[config.mk]
export PLATFORM = ihp-sg13g2
export DESIGN_NAME = sdram_capture_writer
export DESIGN_NICKNAME = d
export VERILOG_FILES = /design/src/rtl/sdram_capture_writer.sv
export SDC_FILE = /design/constraint.sdc
export NUM_CORES = 1
export LEC_CHECK = 0
export ABC_CLOCK_PERIOD_IN_PS = 8640
export BUFFER_PORTS_ARGS = -buffer_cell sg13g2_buf_2
export CELL_PAD_IN_SITES_DETAIL_PLACEMENT = 0
export CELL_PAD_IN_SITES_GLOBAL_PLACEMENT = 1
export CORE_ASPECT_RATIO = 1.1
export CORE_MARGIN = 24
export CORE_UTILIZATION = 30
export CTS_CLUSTER_SIZE = 8
export DETAILED_ROUTE_END_ITERATION = 6
export PLACE_DENSITY_LB_ADDON = 0.1
export SYNTH_ARGS = -nofsm -noshare
export SYNTH_HDL_FRONTEND = slang
export SYNTH_SLANG_ARGS = --single-unit
[constraint.sdc]
create_clock -name clk -period 8.64 [get_ports clk]
set_input_delay 1.728 -clock clk [delete_from_list [all_inputs] [get_ports clk]]
set_output_delay 1.728 -clock clk [all_outputs]
set_load 0.005 [all_outputs]
[src/rtl/sdram_capture_writer.sv]
// sdram_capture_writer: channel-filtered ADC sample packer, show-ahead word
// FIFO and burst writer into a wrapping SDRAM region.
// Optional build macro: CAPTURE_TEST_PATTERN_EN replaces sample_data with a
// per-capture SAMPLE_W-bit counter that advances on every accepted sample.
module sdram_capture_writer #(
  parameter int unsigned  NUM_CH       = 4,
  parameter int unsigned  SAMPLE_W     = 16,
  parameter int unsigned  FIFO_DEPTH   = 16,
  parameter int unsigned  BURST_BYTES  = 64,
  parameter logic [31:0]  REGION_BYTES = 32'h0100_0000,
  localparam int unsigned CH_W         = (NUM_CH > 1) ? $clog2(NUM_CH) : 1
) (
  input  logic                clk,
  input  logic                reset_n,
  input  logic                start,
  input  logic                stop_write,
  input  logic [31:0]         num_bytes,
  input  logic [31:0]         base_addr,
  input  logic [NUM_CH-1:0]   ch_en,
  input  logic                sample_valid,
  input  logic [CH_W-1:0]     sample_ch,
  input  logic [SAMPLE_W-1:0] sample_data,
  input  logic                write_buffer_full,
  input  logic                write_control_done,
  output logic                write_control_fixed_location,
  output logic [31:0]         control_write_base,
  output logic [31:0]         control_write_length,
  output logic                write_control_go,
  output logic                user_data_valid,
  output logic [31:0]         user_write_buffer_data,
  output logic                busy,
  output logic                capture_done,
  output logic                overflow,
  output logic [31:0]         bytes_written
);

  localparam int unsigned SPW     = 32 / SAMPLE_W;
  localparam int unsigned CW      = (SPW > 1) ? $clog2(SPW) : 1;
  localparam int unsigned AW      = $clog2(FIFO_DEPTH);
  localparam int unsigned PW      = AW + 1;
  localparam int unsigned PACK_W  = 32 - SAMPLE_W;
  localparam logic [31:0] BURST_B = 32'(BURST_BYTES);

  typedef enum logic [1:0] {S_IDLE, S_GO, S_DATA, S_WAIT} state_t;

  state_t              state, state_nxt;
  logic                start_cap, next_burst, finish;
  logic [31:0]         base_q, num_q, cur_addr, remaining, len_q, burst_left, pushed_bytes;
  logic [NUM_CH-1:0]   ch_en_q;
  logic [31:0]         rem_nxt, addr_nxt;
  logic [32:0]         addr_sum, region_end;
  logic [PACK_W-1:0]   pack_q;
  logic [CW-1:0]       cnt_q;
  logic [31:0]         word_q, word_nxt;
  logic                word_pend_q, accept, smp_last;
  logic [SAMPLE_W-1:0] smp;
  logic [31:0]         mem [FIFO_DEPTH];
  logic [PW-1:0]       wr_ptr, rd_ptr;
  logic                fifo_empty, fifo_full, push;

  function automatic logic [31:0] burst_len(input logic [31:0] r);
    return (r < BURST_B) ? r : BURST_B;
  endfunction

  assign write_control_fixed_location = 1'b0;
  assign busy             = (state != S_IDLE);
  assign write_control_go = (state == S_GO);
  assign control_write_base   = cur_addr;
  assign control_write_length = len_q;

  // Next burst address and remaining byte count, wrapping inside the region
  assign rem_nxt    = remaining - len_q;
  assign addr_sum   = {1'b0, cur_addr} + {1'b0, len_q};
  assign region_end = {1'b0, base_q} + {1'b0, REGION_BYTES};
  assign addr_nxt   = (addr_sum >= region_end) ? base_q : addr_sum[31:0];

  // State register
  always_ff @(posedge clk) begin
    if (!reset_n) state <= S_IDLE;
    else          state <= state_nxt;
  end

  // Next-state logic and capture control strobes
  always_comb begin
    state_nxt  = state;
    start_cap  = 1'b0;
    next_burst = 1'b0;
    finish     = 1'b0;
    case (state)
      S_IDLE: if (start && !stop_write) begin
        state_nxt = S_GO;
        start_cap = 1'b1;
      end
      S_GO:   state_nxt = S_DATA;
      S_DATA: if (burst_left == 32'd0) state_nxt = S_WAIT;
      S_WAIT: if (write_control_done) begin
        if (rem_nxt == 32'd0 || stop_write) begin
          state_nxt = S_IDLE;
          finish    = 1'b1;
        end else begin
          state_nxt  = S_GO;
          next_burst = 1'b1;
        end
      end
      default: state_nxt = S_IDLE;
    endcase
  end

  // Burst bookkeeping, byte counters and completion pulse
  always_ff @(posedge clk) begin
    if (!reset_n) begin
      base_q        <= '0;
      num_q         <= '0;
      ch_en_q       <= '0;
      cur_addr      <= '0;
      remaining     <= '0;
      len_q         <= '0;
      burst_left    <= '0;
      bytes_written <= '0;
      capture_done  <= 1'b0;
    end else begin
      capture_done <= finish;
      if (start_cap) begin
        base_q        <= base_addr;
        num_q         <= num_bytes;
        ch_en_q       <= ch_en;
        cur_addr      <= base_addr;
        remaining     <= num_bytes;
        len_q         <= burst_len(num_bytes);
        burst_left    <= burst_len(num_bytes);
        bytes_written <= '0;
      end else if (next_burst) begin
        remaining  <= rem_nxt;
        cur_addr   <= addr_nxt;
        len_q      <= burst_len(rem_nxt);
        burst_left <= burst_len(rem_nxt);
      end else if (user_data_valid) begin
        burst_left    <= burst_left - 32'd4;
        bytes_written <= bytes_written + 32'd4;
      end
    end
  end

`ifdef CAPTURE_TEST_PATTERN_EN
  logic [SAMPLE_W-1:0] tp_cnt;
  logic                unused_sample_data;
  assign unused_sample_data = ^sample_data;
  assign smp = tp_cnt;

  // Test-pattern counter, restarted on every capture
  always_ff @(posedge clk) begin
    if (!reset_n)       tp_cnt <= '0;
    else if (start_cap) tp_cnt <= '0;
    else if (accept)    tp_cnt <= tp_cnt + SAMPLE_W'(1);
  end
`else
  assign smp = sample_data;
`endif

  assign accept   = sample_valid && busy && ch_en_q[sample_ch] && (pushed_bytes < num_q);
  assign smp_last = (cnt_q == CW'(SPW - 1));
  assign word_nxt = {pack_q, smp};

  // Sample packer: first sample lands in the MSBs; partial words die at stop
  always_ff @(posedge clk) begin
    if (!reset_n) begin
      pack_q       <= '0;
      cnt_q        <= '0;
      word_q       <= '0;
      word_pend_q  <= 1'b0;
      pushed_bytes <= '0;
    end else begin
      word_pend_q <= 1'b0;
      if (start_cap || finish) begin
        pack_q <= '0;
        cnt_q  <= '0;
        if (start_cap) pushed_bytes <= '0;
      end else if (accept) begin
        pack_q <= word_nxt[PACK_W-1:0];
        if (smp_last) begin
          cnt_q        <= '0;
          word_q       <= word_nxt;
          word_pend_q  <= 1'b1;
          pushed_bytes <= pushed_bytes + 32'd4;
        end else begin
          cnt_q <= cnt_q + CW'(1);
        end
      end
    end
  end

  assign fifo_empty = (wr_ptr == rd_ptr);
  assign fifo_full  = (wr_ptr[AW] != rd_ptr[AW]) && (wr_ptr[AW-1:0] == rd_ptr[AW-1:0]);
  assign push       = word_pend_q && !fifo_full;

  assign user_data_valid = (state == S_DATA) && !fifo_empty && !write_buffer_full &&
                           (burst_left != 32'd0);
  assign user_write_buffer_data = fifo_empty ? 32'd0 : mem[rd_ptr[AW-1:0]];

  // FIFO pointers and sticky overflow; a word pushed into a full FIFO is lost
  always_ff @(posedge clk) begin
    if (!reset_n) begin
      wr_ptr   <= '0;
      rd_ptr   <= '0;
      overflow <= 1'b0;
    end else if (start_cap) begin
      wr_ptr   <= '0;
      rd_ptr   <= '0;
      overflow <= 1'b0;
    end else begin
      if (push)                       wr_ptr   <= wr_ptr + PW'(1);
      if (word_pend_q && fifo_full)   overflow <= 1'b1;
      if (user_data_valid)            rd_ptr   <= rd_ptr + PW'(1);
    end
  end

  // FIFO storage
  always_ff @(posedge clk) begin
    if (push) mem[wr_ptr[AW-1:0]] <= word_q;
  end

endmodule

==> results.sh, run 1 <==
export IMPL_power_w=0.00891
export IMPL_cp_max_fo=8
export IMPL_layout_common_cells="dfrbpq_1, tiehi, mux2_1"
export IMPL_cts_max_level=4
export IMPL_synth_distinct_cells=36
export IMPL_die_y_um=572
export IMPL_drv_fanout=1
export IMPL_dp_hpwl_um=126000
export IMPL_crit_family="buffers and inverters"
export IMPL_ys_warnings_count=1
export IMPL_vias_per_cell=5.84
export IMPL_die_area_um2=300000
export IMPL_outcome="complete, but fails checks"
export IMPL_grt_max_degree=17
export IMPL_hold_class="register to register"
export IMPL_syn_avg_cell_area_um2=20.8
export IMPL_crit_chain="buf_1 > buf_1 > buf_1 > buf_1 > mux4_1 > mux4_1 > nor2b_1 > buf_2"
export IMPL_clkTransAtPathRegs_ps=30
export IMPL_drv_cap=0
export IMPL_ir_worst_vdd_mv=2.22
export IMPL_tap_cells=0
export IMPL_period_share=0.543
export IMPL_clkLatencyLatePin_ps=380
export IMPL_finalSetupViolations=0
export IMPL_worst_path_max_delay_cell="buf_1"
export IMPL_grt_pass1_wl_um=241000
export IMPL_worstMarginPinSlew_ps=1090
export IMPL_grt_pass1_vias=29900
export IMPL_cp_start_kind="register"
export IMPL_cp_data_arrival_time_ps=2960
export IMPL_ctsRootBufferMaster="buf_16"
export IMPL_slew_violations=0
export IMPL_final_util=0.353
export IMPL_first_iter_violations=1050
export IMPL_gp_congestion=0.502
export IMPL_drc=0
export IMPL_finalWorstSetupSlack_ps=3950
export IMPL_relSlewSlack=0.566
export IMPL_cp_end_kind="primary output"
export IMPL_violations="max-fanout violations"
export IMPL_cts_setup_buffers=0
export IMPL_hold_viol=0
export IMPL_critPathBufInv=5
export IMPL_ys_seq_elements=811
export IMPL_dr_total_vias=27100
export IMPL_numCtsBuffers=119
export IMPL_path_class="register to primary output"
export IMPL_die_x_um=525
export IMPL_initial_core_util=0.302
export IMPL_totalWireLength_um=167000
export IMPL_power_density_nw_per_um2=102
export IMPL_ctsHoldBuffers=0
export IMPL_syn_area_um2=75000
export IMPL_slowest_delay_ps=430
export IMPL_p_leak_nw=10500
export IMPL_syn_to_final_growth_pct=16.9
export IMPL_track_usage=0.0711
export IMPL_grt_antenna_before_repair=4
export IMPL_post_place_ws_ps=4250
export IMPL_io_buffers=198
export IMPL_cts_sinks=811
export IMPL_core_area_um2=248000
export IMPL_drive_above_1_share=0.0723
export IMPL_fin_setup_tns_ps=0
export IMPL_ant_nets=0
export IMPL_cpMostUsedCell="buf_1"
export IMPL_wl_per_cell_um=35.9
export IMPL_fin_crit_ps=4690
export IMPL_hold_slack_ps=289
export IMPL_synthCells=3603
export IMPL_cts_buffer_depth=3
export IMPL_cts_tree="done"
export IMPL_grt_ovfl_total=0
export IMPL_post_cts_resized=0
export IMPL_ys_seq_area_frac=0.530
export IMPL_num_rows=138
export IMPL_ys_flop_type="dfrbpq_1"
export IMPL_final_nets=4731
export IMPL_cp_required_ps=6910
export IMPL_drt_pass1_iter_count=5
export IMPL_rsz0062_at_grt="false"
export IMPL_fin_skew_ps=13.9
export IMPL_max_freq_mhz=213
export IMPL_io_pin_count=227
[metal layers]
layer   wire (um)  track usage  up-vias
Metal2      86600        0.163    12400
Metal3      79300        0.125      147
Metal4        725            0       11
Metal5         85            0        -
Metal1          -            -    14600
[power breakdown]
group          internal [W]  switching, W
sequential          0.00514     0.0000307
combinational      0.000130      0.000221
clock               0.00218       0.00120
[cell families (layout without fill, tap and decap cells)]
group	Yosys count	count (layout)	synth area share
muxes	744	744	0.223
buffers and inverters	549	756	0.0537
xor gates and xnor gates	135	135	0.0261
AOI/OAI and AO/OA	442	442	0.0595
other	2	840	0.000194
DFF	811	811	0.530
and+or+nand+nor	920	920	0.107
[synth_stat cells, types with 8 or more instances]
cell type,instances,area share
nand2b_1,48,0.0058
nor4_1,34,0.0049
nand3_1,60,0.0073
and4_1,16,0.0031
nor3_1,41,0.0050
a22oi_1,31,0.0045
a21oi_1,178,0.022
mux2_1,583,0.14
xnor2_1,90,0.017
or2_1,13,0.0016
or4_1,8,0.0015
and3_1,15,0.0025
nor2_1,229,0.022
nand2_1,220,0.021
buf_1,397,0.038
and2_1,79,0.0096
inv_1,103,0.0075
nand3b_1,30,0.0051
or3_1,15,0.0025
a21o_1,27,0.0046
mux4_1,161,0.082
dfrbpq_1,811,0.53
nand4_1,30,0.0044
o21ai_1,152,0.018
xor2_1,45,0.0087
buf_2,38,0.0046
nor2b_1,74,0.0090
a221oi_1,54,0.010
[state kept, by name, summed over array words and instances (netlist names), 30 cells and up, named ones only]
name / cells
word_q: 32
bytes_written: 30
num_q: 32
mem: 512
remaining: 32
burst_left: 32
base_q: 32
pushed_bytes: 30
control_write_base: 32
[worst min-delay path: stages (launching register included)]
cell	delay (ps)
dfrbpq_1	180
a21oi_1	50
nor2_1	30
[stage by stage]
step	instances	instance area (um2)
after floorplan	4440	81000
after global placement	4517	81700
after detailed placement	4517	81700
after CTS	4647	87600
after global routing	4647	87600
final	4648	87600
[area by class of cell]
class | count | area (um2)
fillers | 15700 | 161000
flip-flops and latches | 811 | 39700
multi-input cells | 2241 | 31200
tie cells | 839 | 6090
clock buffers | 130 | 5900
repair buffers | 523 | 4150
inverters | 103 | 561
diodes | 1 | 5.44
[final timing paths]
check                     startpoint                         to  slack [ps]  depth (start not counted)
max                         register  user_write_buffer_data[1]        3950                          8
min                         overflow                   overflow         290                          2
max reg2reg  control_write_length[1]     control_write_base[23]        4320                         18
min reg2reg                 overflow                   overflow         290                          2
(Power assumes the default switching activity.)
==> run 2, diff against run 1 <==
Settings changed: ABC_CLOCK_PERIOD_IN_PS 8640 to 3900.
Clock period 8.64 ns to 3.9 ns, I/O delays scaled along.
==> results.sh, run 2 (same netlist as run 1, synthesis figures left out) <==
export IMPL_outcome="complete, but fails checks"
export IMPL_violations="max-fanout violations"
export IMPL_relSlewSlack=0.526
export IMPL_antenna_cells=0
export IMPL_layout_common_cells="dfrbpq_1, tiehi, mux2_1"
export IMPL_cts_tree="done"
export IMPL_dpl_cell_count=4556
export IMPL_cts_max_level=4
export IMPL_gp_congestion=0.500
export IMPL_reg2reg_to="control_write_base[1]"
export IMPL_cp_end_kind="register"
export IMPL_r2r_cells=18
export IMPL_totalWireLength_um=167000
export IMPL_drv_fanout=1
export IMPL_clkLatencyLatePin_ps=380
export IMPL_die_y_um=572
export IMPL_instances_no_fill=4694
export IMPL_rsz0062_at_grt="false"
export IMPL_drc=0
export IMPL_power_density_nw_per_um2=224
export IMPL_track_usage=0.0714
export IMPL_holdPathStages=2
export IMPL_drt_pass1_iter_count=4
export IMPL_post_place_ws_ps=187
export IMPL_numCtsBuffers=119
export IMPL_slew_violations=0
export IMPL_tap_cells=0
export IMPL_fin_skew_ps=16.9
export IMPL_ctsRootBufferMaster="buf_16"
export IMPL_largest_reg_flops=512
export IMPL_p_leak_nw=10500
export IMPL_cts_buffer_depth=3
export IMPL_grt_antenna_before_repair=1
export IMPL_io_buffers=198
export IMPL_die_x_um=525
export IMPL_rrSetupSlack_ps=270
export IMPL_initial_core_util=0.302
export IMPL_worstMarginPinSlew_ps=1190
export IMPL_dp_hpwl_um=127000
export IMPL_cts_sinks=811
export IMPL_finalSetupViolations=0
export IMPL_io_pin_count=227
export IMPL_grt_pass1_vias=30200
export IMPL_die_area_um2=300000
export IMPL_hold_viol=0
export IMPL_hold_class="register to register"
export IMPL_fin_setup_tns_ps=0
export IMPL_ir_worst_vdd_mv=10.4
export IMPL_dr_total_vias=27400
export IMPL_ant_nets=0
export IMPL_clkTransAtPathRegs_ps=30
export IMPL_grt_pass1_wl_um=243000
export IMPL_holdPathEnd="overflow"
export IMPL_drive_above_1_share=0.0784
export IMPL_cp_start_kind="register"
export IMPL_grt_max_degree=17
export IMPL_wl_per_cell_um=35.5
export IMPL_num_rows=138
export IMPL_final_nets=4778
export IMPL_cp_max_fo=8
export IMPL_first_iter_violations=960
export IMPL_final_util=0.355
export IMPL_grt_ovfl_total=0
export IMPL_fin_crit_ps=3630
export IMPL_rr_startpoint="control_write_base[10]"
export IMPL_cp_data_arrival_time_ps=3860
export IMPL_min_from="overflow"
export IMPL_core_area_um2=248000
export IMPL_cp_required_ps=4130
export IMPL_drv_cap=0
export IMPL_max_freq_mhz=276
export IMPL_syn_to_final_growth_pct=17.5
export IMPL_finalWorstSetupSlack_ps=271
export IMPL_path_class="register to register"
export IMPL_vias_per_cell=5.84
export IMPL_period_share=0.931
[run 2: changes by cell type in the layout (fill, tap and decap cells not counted), sizes merged]
cell / before / now
buf: 653 / 700
antennanp: 1 / 0
[run 2: power by group]
part / total (W) / switching (W) / internal, W
clock network: 0.00747 / 0.00263 / 0.00483
logic: 0.000796 / 0.000499 / 0.000297
registers: 0.0115 / 0.0000663 / 0.0114
total: 0.0197 / 0.00320 / 0.0165
[run 2: worst max-delay path by stage]
stage / start / end / cells past startpoint
after floorplan: write_buffer_full / bytes_written[31] / 18
after global placement: control_write_base[10] / control_write_base[1] / 16
after detailed placement: control_write_base[10] / control_write_base[1] / 16
after CTS: control_write_base[10] / control_write_base[1] / 16
after global routing: control_write_length[1] / control_write_base[1] / 17
final: control_write_base[10] / control_write_base[1] / 18
[run 2: stage by stage]
stage	total power (W)	hold WS, ps	area [um2]
finish	0.0197	288	88100
global route	0.0203	318	88100
CTS	0.0199	302	88000
detailed placement	0.0123	294	82100
global placement	0.0123	287	82100
floorplan	0.0121	269	81000
[run 2: metal layers]
layer	wire length (um)	global-route usage
Metal5	21	0
Metal2	86800	0.163
Metal3	79400	0.125
Metal4	608	0.0000274
[run 2: critical path, cell delays in order, from the launching register on]
cell      delay [ps]
dfrbpq_1         250
and4_1           250
and4_1           230
nand4_1          130
buf_4            110
nor4_2           130
buf_2            140
nand3_1          100
xnor2_1          170
a221oi_1         150
a221oi_1         260
o21ai_1          160
nor4_1           250
a221oi_1         240
o21ai_1          150
buf_4            160
buf_1            240
mux2_1           220
a221oi_1         130
[run 2: cell type report]
class	count	area, um2
tie cells	839	6090
fillers	15600	160000
inverters	103	561
repair buffers	570	4600
multi-input cells	2241	31200
flip-flops and latches	811	39700
clock buffers	130	5900
[run 2: what timing repair did]
action	4_1_cts	5_1_grt
setup endpoints to repair	0	28
resized for setup	0	0
hold buffers	0	0
setup buffers	0	8
==> run 3, diff against run 2 <==
==> constraint.sdc (replaced) <==
create_clock -name clk -period 3.9 [get_ports clk]
set_input_delay 0.195 -clock clk [delete_from_list [all_inputs] [get_ports clk]]
set_output_delay 0.195 -clock clk [all_outputs]
set_load 0.005 [all_outputs]
==> results.sh, run 3 (same netlist as run 1, synthesis figures left out) <==
export IMPL_track_usage=0.0712
export IMPL_num_rows=138
export IMPL_cpMostUsedCell="a221oi_1"
export IMPL_grt_ovfl_total=0
export IMPL_dp_hpwl_um=127000
export IMPL_max_freq_mhz=283
export IMPL_initial_core_util=0.302
export IMPL_hold_slack_ps=112
export IMPL_worstMarginPinSlew_ps=1100
export IMPL_outcome="complete, but fails checks"
export IMPL_nFillCells=15500
export IMPL_finalSetupViolations=0
export IMPL_cts_sinks=811
export IMPL_largest_reg_flops=512
export IMPL_crit_chain="a22oi_1 > o21ai_1 > buf_1 > a21o_1 > a221oi_1 > buf_1 > nor4_2 > nand2_1 > xnor2_1 > a221oi_1 > a21oi_1 > nor4_1 > a221oi_1 > o21ai_1 > buf_8 > buf_1 > mux2_1 > a221oi_1"
export IMPL_placed_cell_area_um2=82000
export IMPL_final_nets=4851
export IMPL_relSlewSlack=0.560
export IMPL_io_buffers=198
export IMPL_cp_start_kind="register"
export IMPL_layout_common_cells="dfrbpq_1, tiehi, mux2_1"
export IMPL_power_w=0.0198
export IMPL_die_area_um2=300000
export IMPL_core_area_um2=248000
export IMPL_grt_pass1_vias=30200
export IMPL_cp_required_ps=4130
export IMPL_syn_to_final_growth_pct=19.2
export IMPL_gp_congestion=0.502
export IMPL_post_cts_resized=0
export IMPL_die_x_um=525
export IMPL_grt_max_degree=17
export IMPL_cts_buffer_depth=3
export IMPL_violations="max-fanout violations"
export IMPL_vias_per_cell=5.75
export IMPL_tap_cells=0
export IMPL_drv_cap=0
export IMPL_slowest_delay_ps=290
export IMPL_drt_pass1_iter_count=5
export IMPL_dr_total_vias=27400
export IMPL_seqCellArea_um2=39700
export IMPL_power_density_nw_per_um2=221
export IMPL_ctsRootBufferMaster="buf_16"
export IMPL_grt_pass1_wl_um=243000
export IMPL_stdcell_area_um2=89300
export IMPL_drv_fanout=1
export IMPL_wl_per_cell_um=34.9
export IMPL_hold_viol=0
export IMPL_path_class="register to register"
export IMPL_first_iter_violations=937
export IMPL_worst_path_max_delay_cell="nor4_2"
export IMPL_slew_violations=0
export IMPL_fin_crit_ps=3530
export IMPL_period_share=0.906
export IMPL_fin_skew_ps=14.0
export IMPL_cp_data_arrival_time_ps=3760
export IMPL_cp_max_fo=8
export IMPL_clkLatencyLatePin_ps=380
export IMPL_multi_input_area_um2=31200
export IMPL_ir_worst_vdd_mv=2.47
export IMPL_rsz0062_at_grt="false"
export IMPL_cts_tree="done"
export IMPL_io_pin_count=227
export IMPL_numCtsBuffers=119
export IMPL_totalWireLength_um=166000
export IMPL_clkTransAtPathRegs_ps=30
export IMPL_p_leak_nw=10400
export IMPL_cts_max_level=4
export IMPL_hold_class="primary input to register"
export IMPL_ant_nets=0
export IMPL_fin_setup_tns_ps=0
export IMPL_die_y_um=572
export IMPL_drive_above_1_share=0.0766
export IMPL_cp_end_kind="register"
export IMPL_grt_antenna_before_repair=7
export IMPL_drc=0
run 3: cell types whose count changed in the layout (fill, tap and decap cells not counted), sizes merged:
| cell | delta |
|---|---|
| antennanp | +1 |
| buf | -8 |
| dlygate4sd3 | +81 |
run 3: power by group:
part,internal (W),switching (W)
registers,0.0114,0.0000672
clock network,0.00483,0.00263
logic,0.000343,0.000506
total,0.0166,0.00320
run 3: timing repair:
item / 4_1_cts / 5_1_grt
endpoints found under the hold margin: 123 / 0
hold buffers: 81 / 0
setup endpoints to repair: 0 / 27
setup buffers: 0 / 6
run 3: metrics by stage:
stage          utilization  cells  setup WS, ps
2_1_floorplan            -   4440          1050
3_3_place_gp         0.330   4550           210
3_5_place_dp         0.330   4550           170
4_1_cts              0.359   4761           128
5_1_grt              0.360   4767          2.80
6_report             0.360   4768           368
run 3: worst paths after layout:
kind / startpoint / end / slack (ps) / cells past startpoint
max: control_write_base[0] / control_write_base[3] / 370 / 18
min: num_bytes[4] / remaining[4] / 110 / 4
max reg2reg: control_write_base[0] / control_write_base[3] / 370 / 18
min reg2reg: overflow / overflow / 290 / 2
run 3: final cells by class:
type / count / area share
clock buffer: 130 / 0.0660
multi-input combinational: 2241 / 0.349
antenna: 1 / 0.0000609
timing repair buffer: 643 / 0.0656
inverter: 103 / 0.00628
tie: 839 / 0.0682
sequential: 811 / 0.445
run 3: critical path: cells and delay by family, from the launching register on:
family                 cells  cell delay [ps]
XOR/XNOR                   1              150
AO/OA/AOI/OAI              9             1390
AND/OR/NAND/NOR            3              640
buffers and inverters      4              710
flip-flops                 1              260
multiplexers               1              210
run 3: metal layers:
metal / global-route usage / wire length [um]
Metal5: 0 / 112
Metal3: 0.126 / 79400
Metal4: 0.000192 / 948
Metal2: 0.161 / 86000
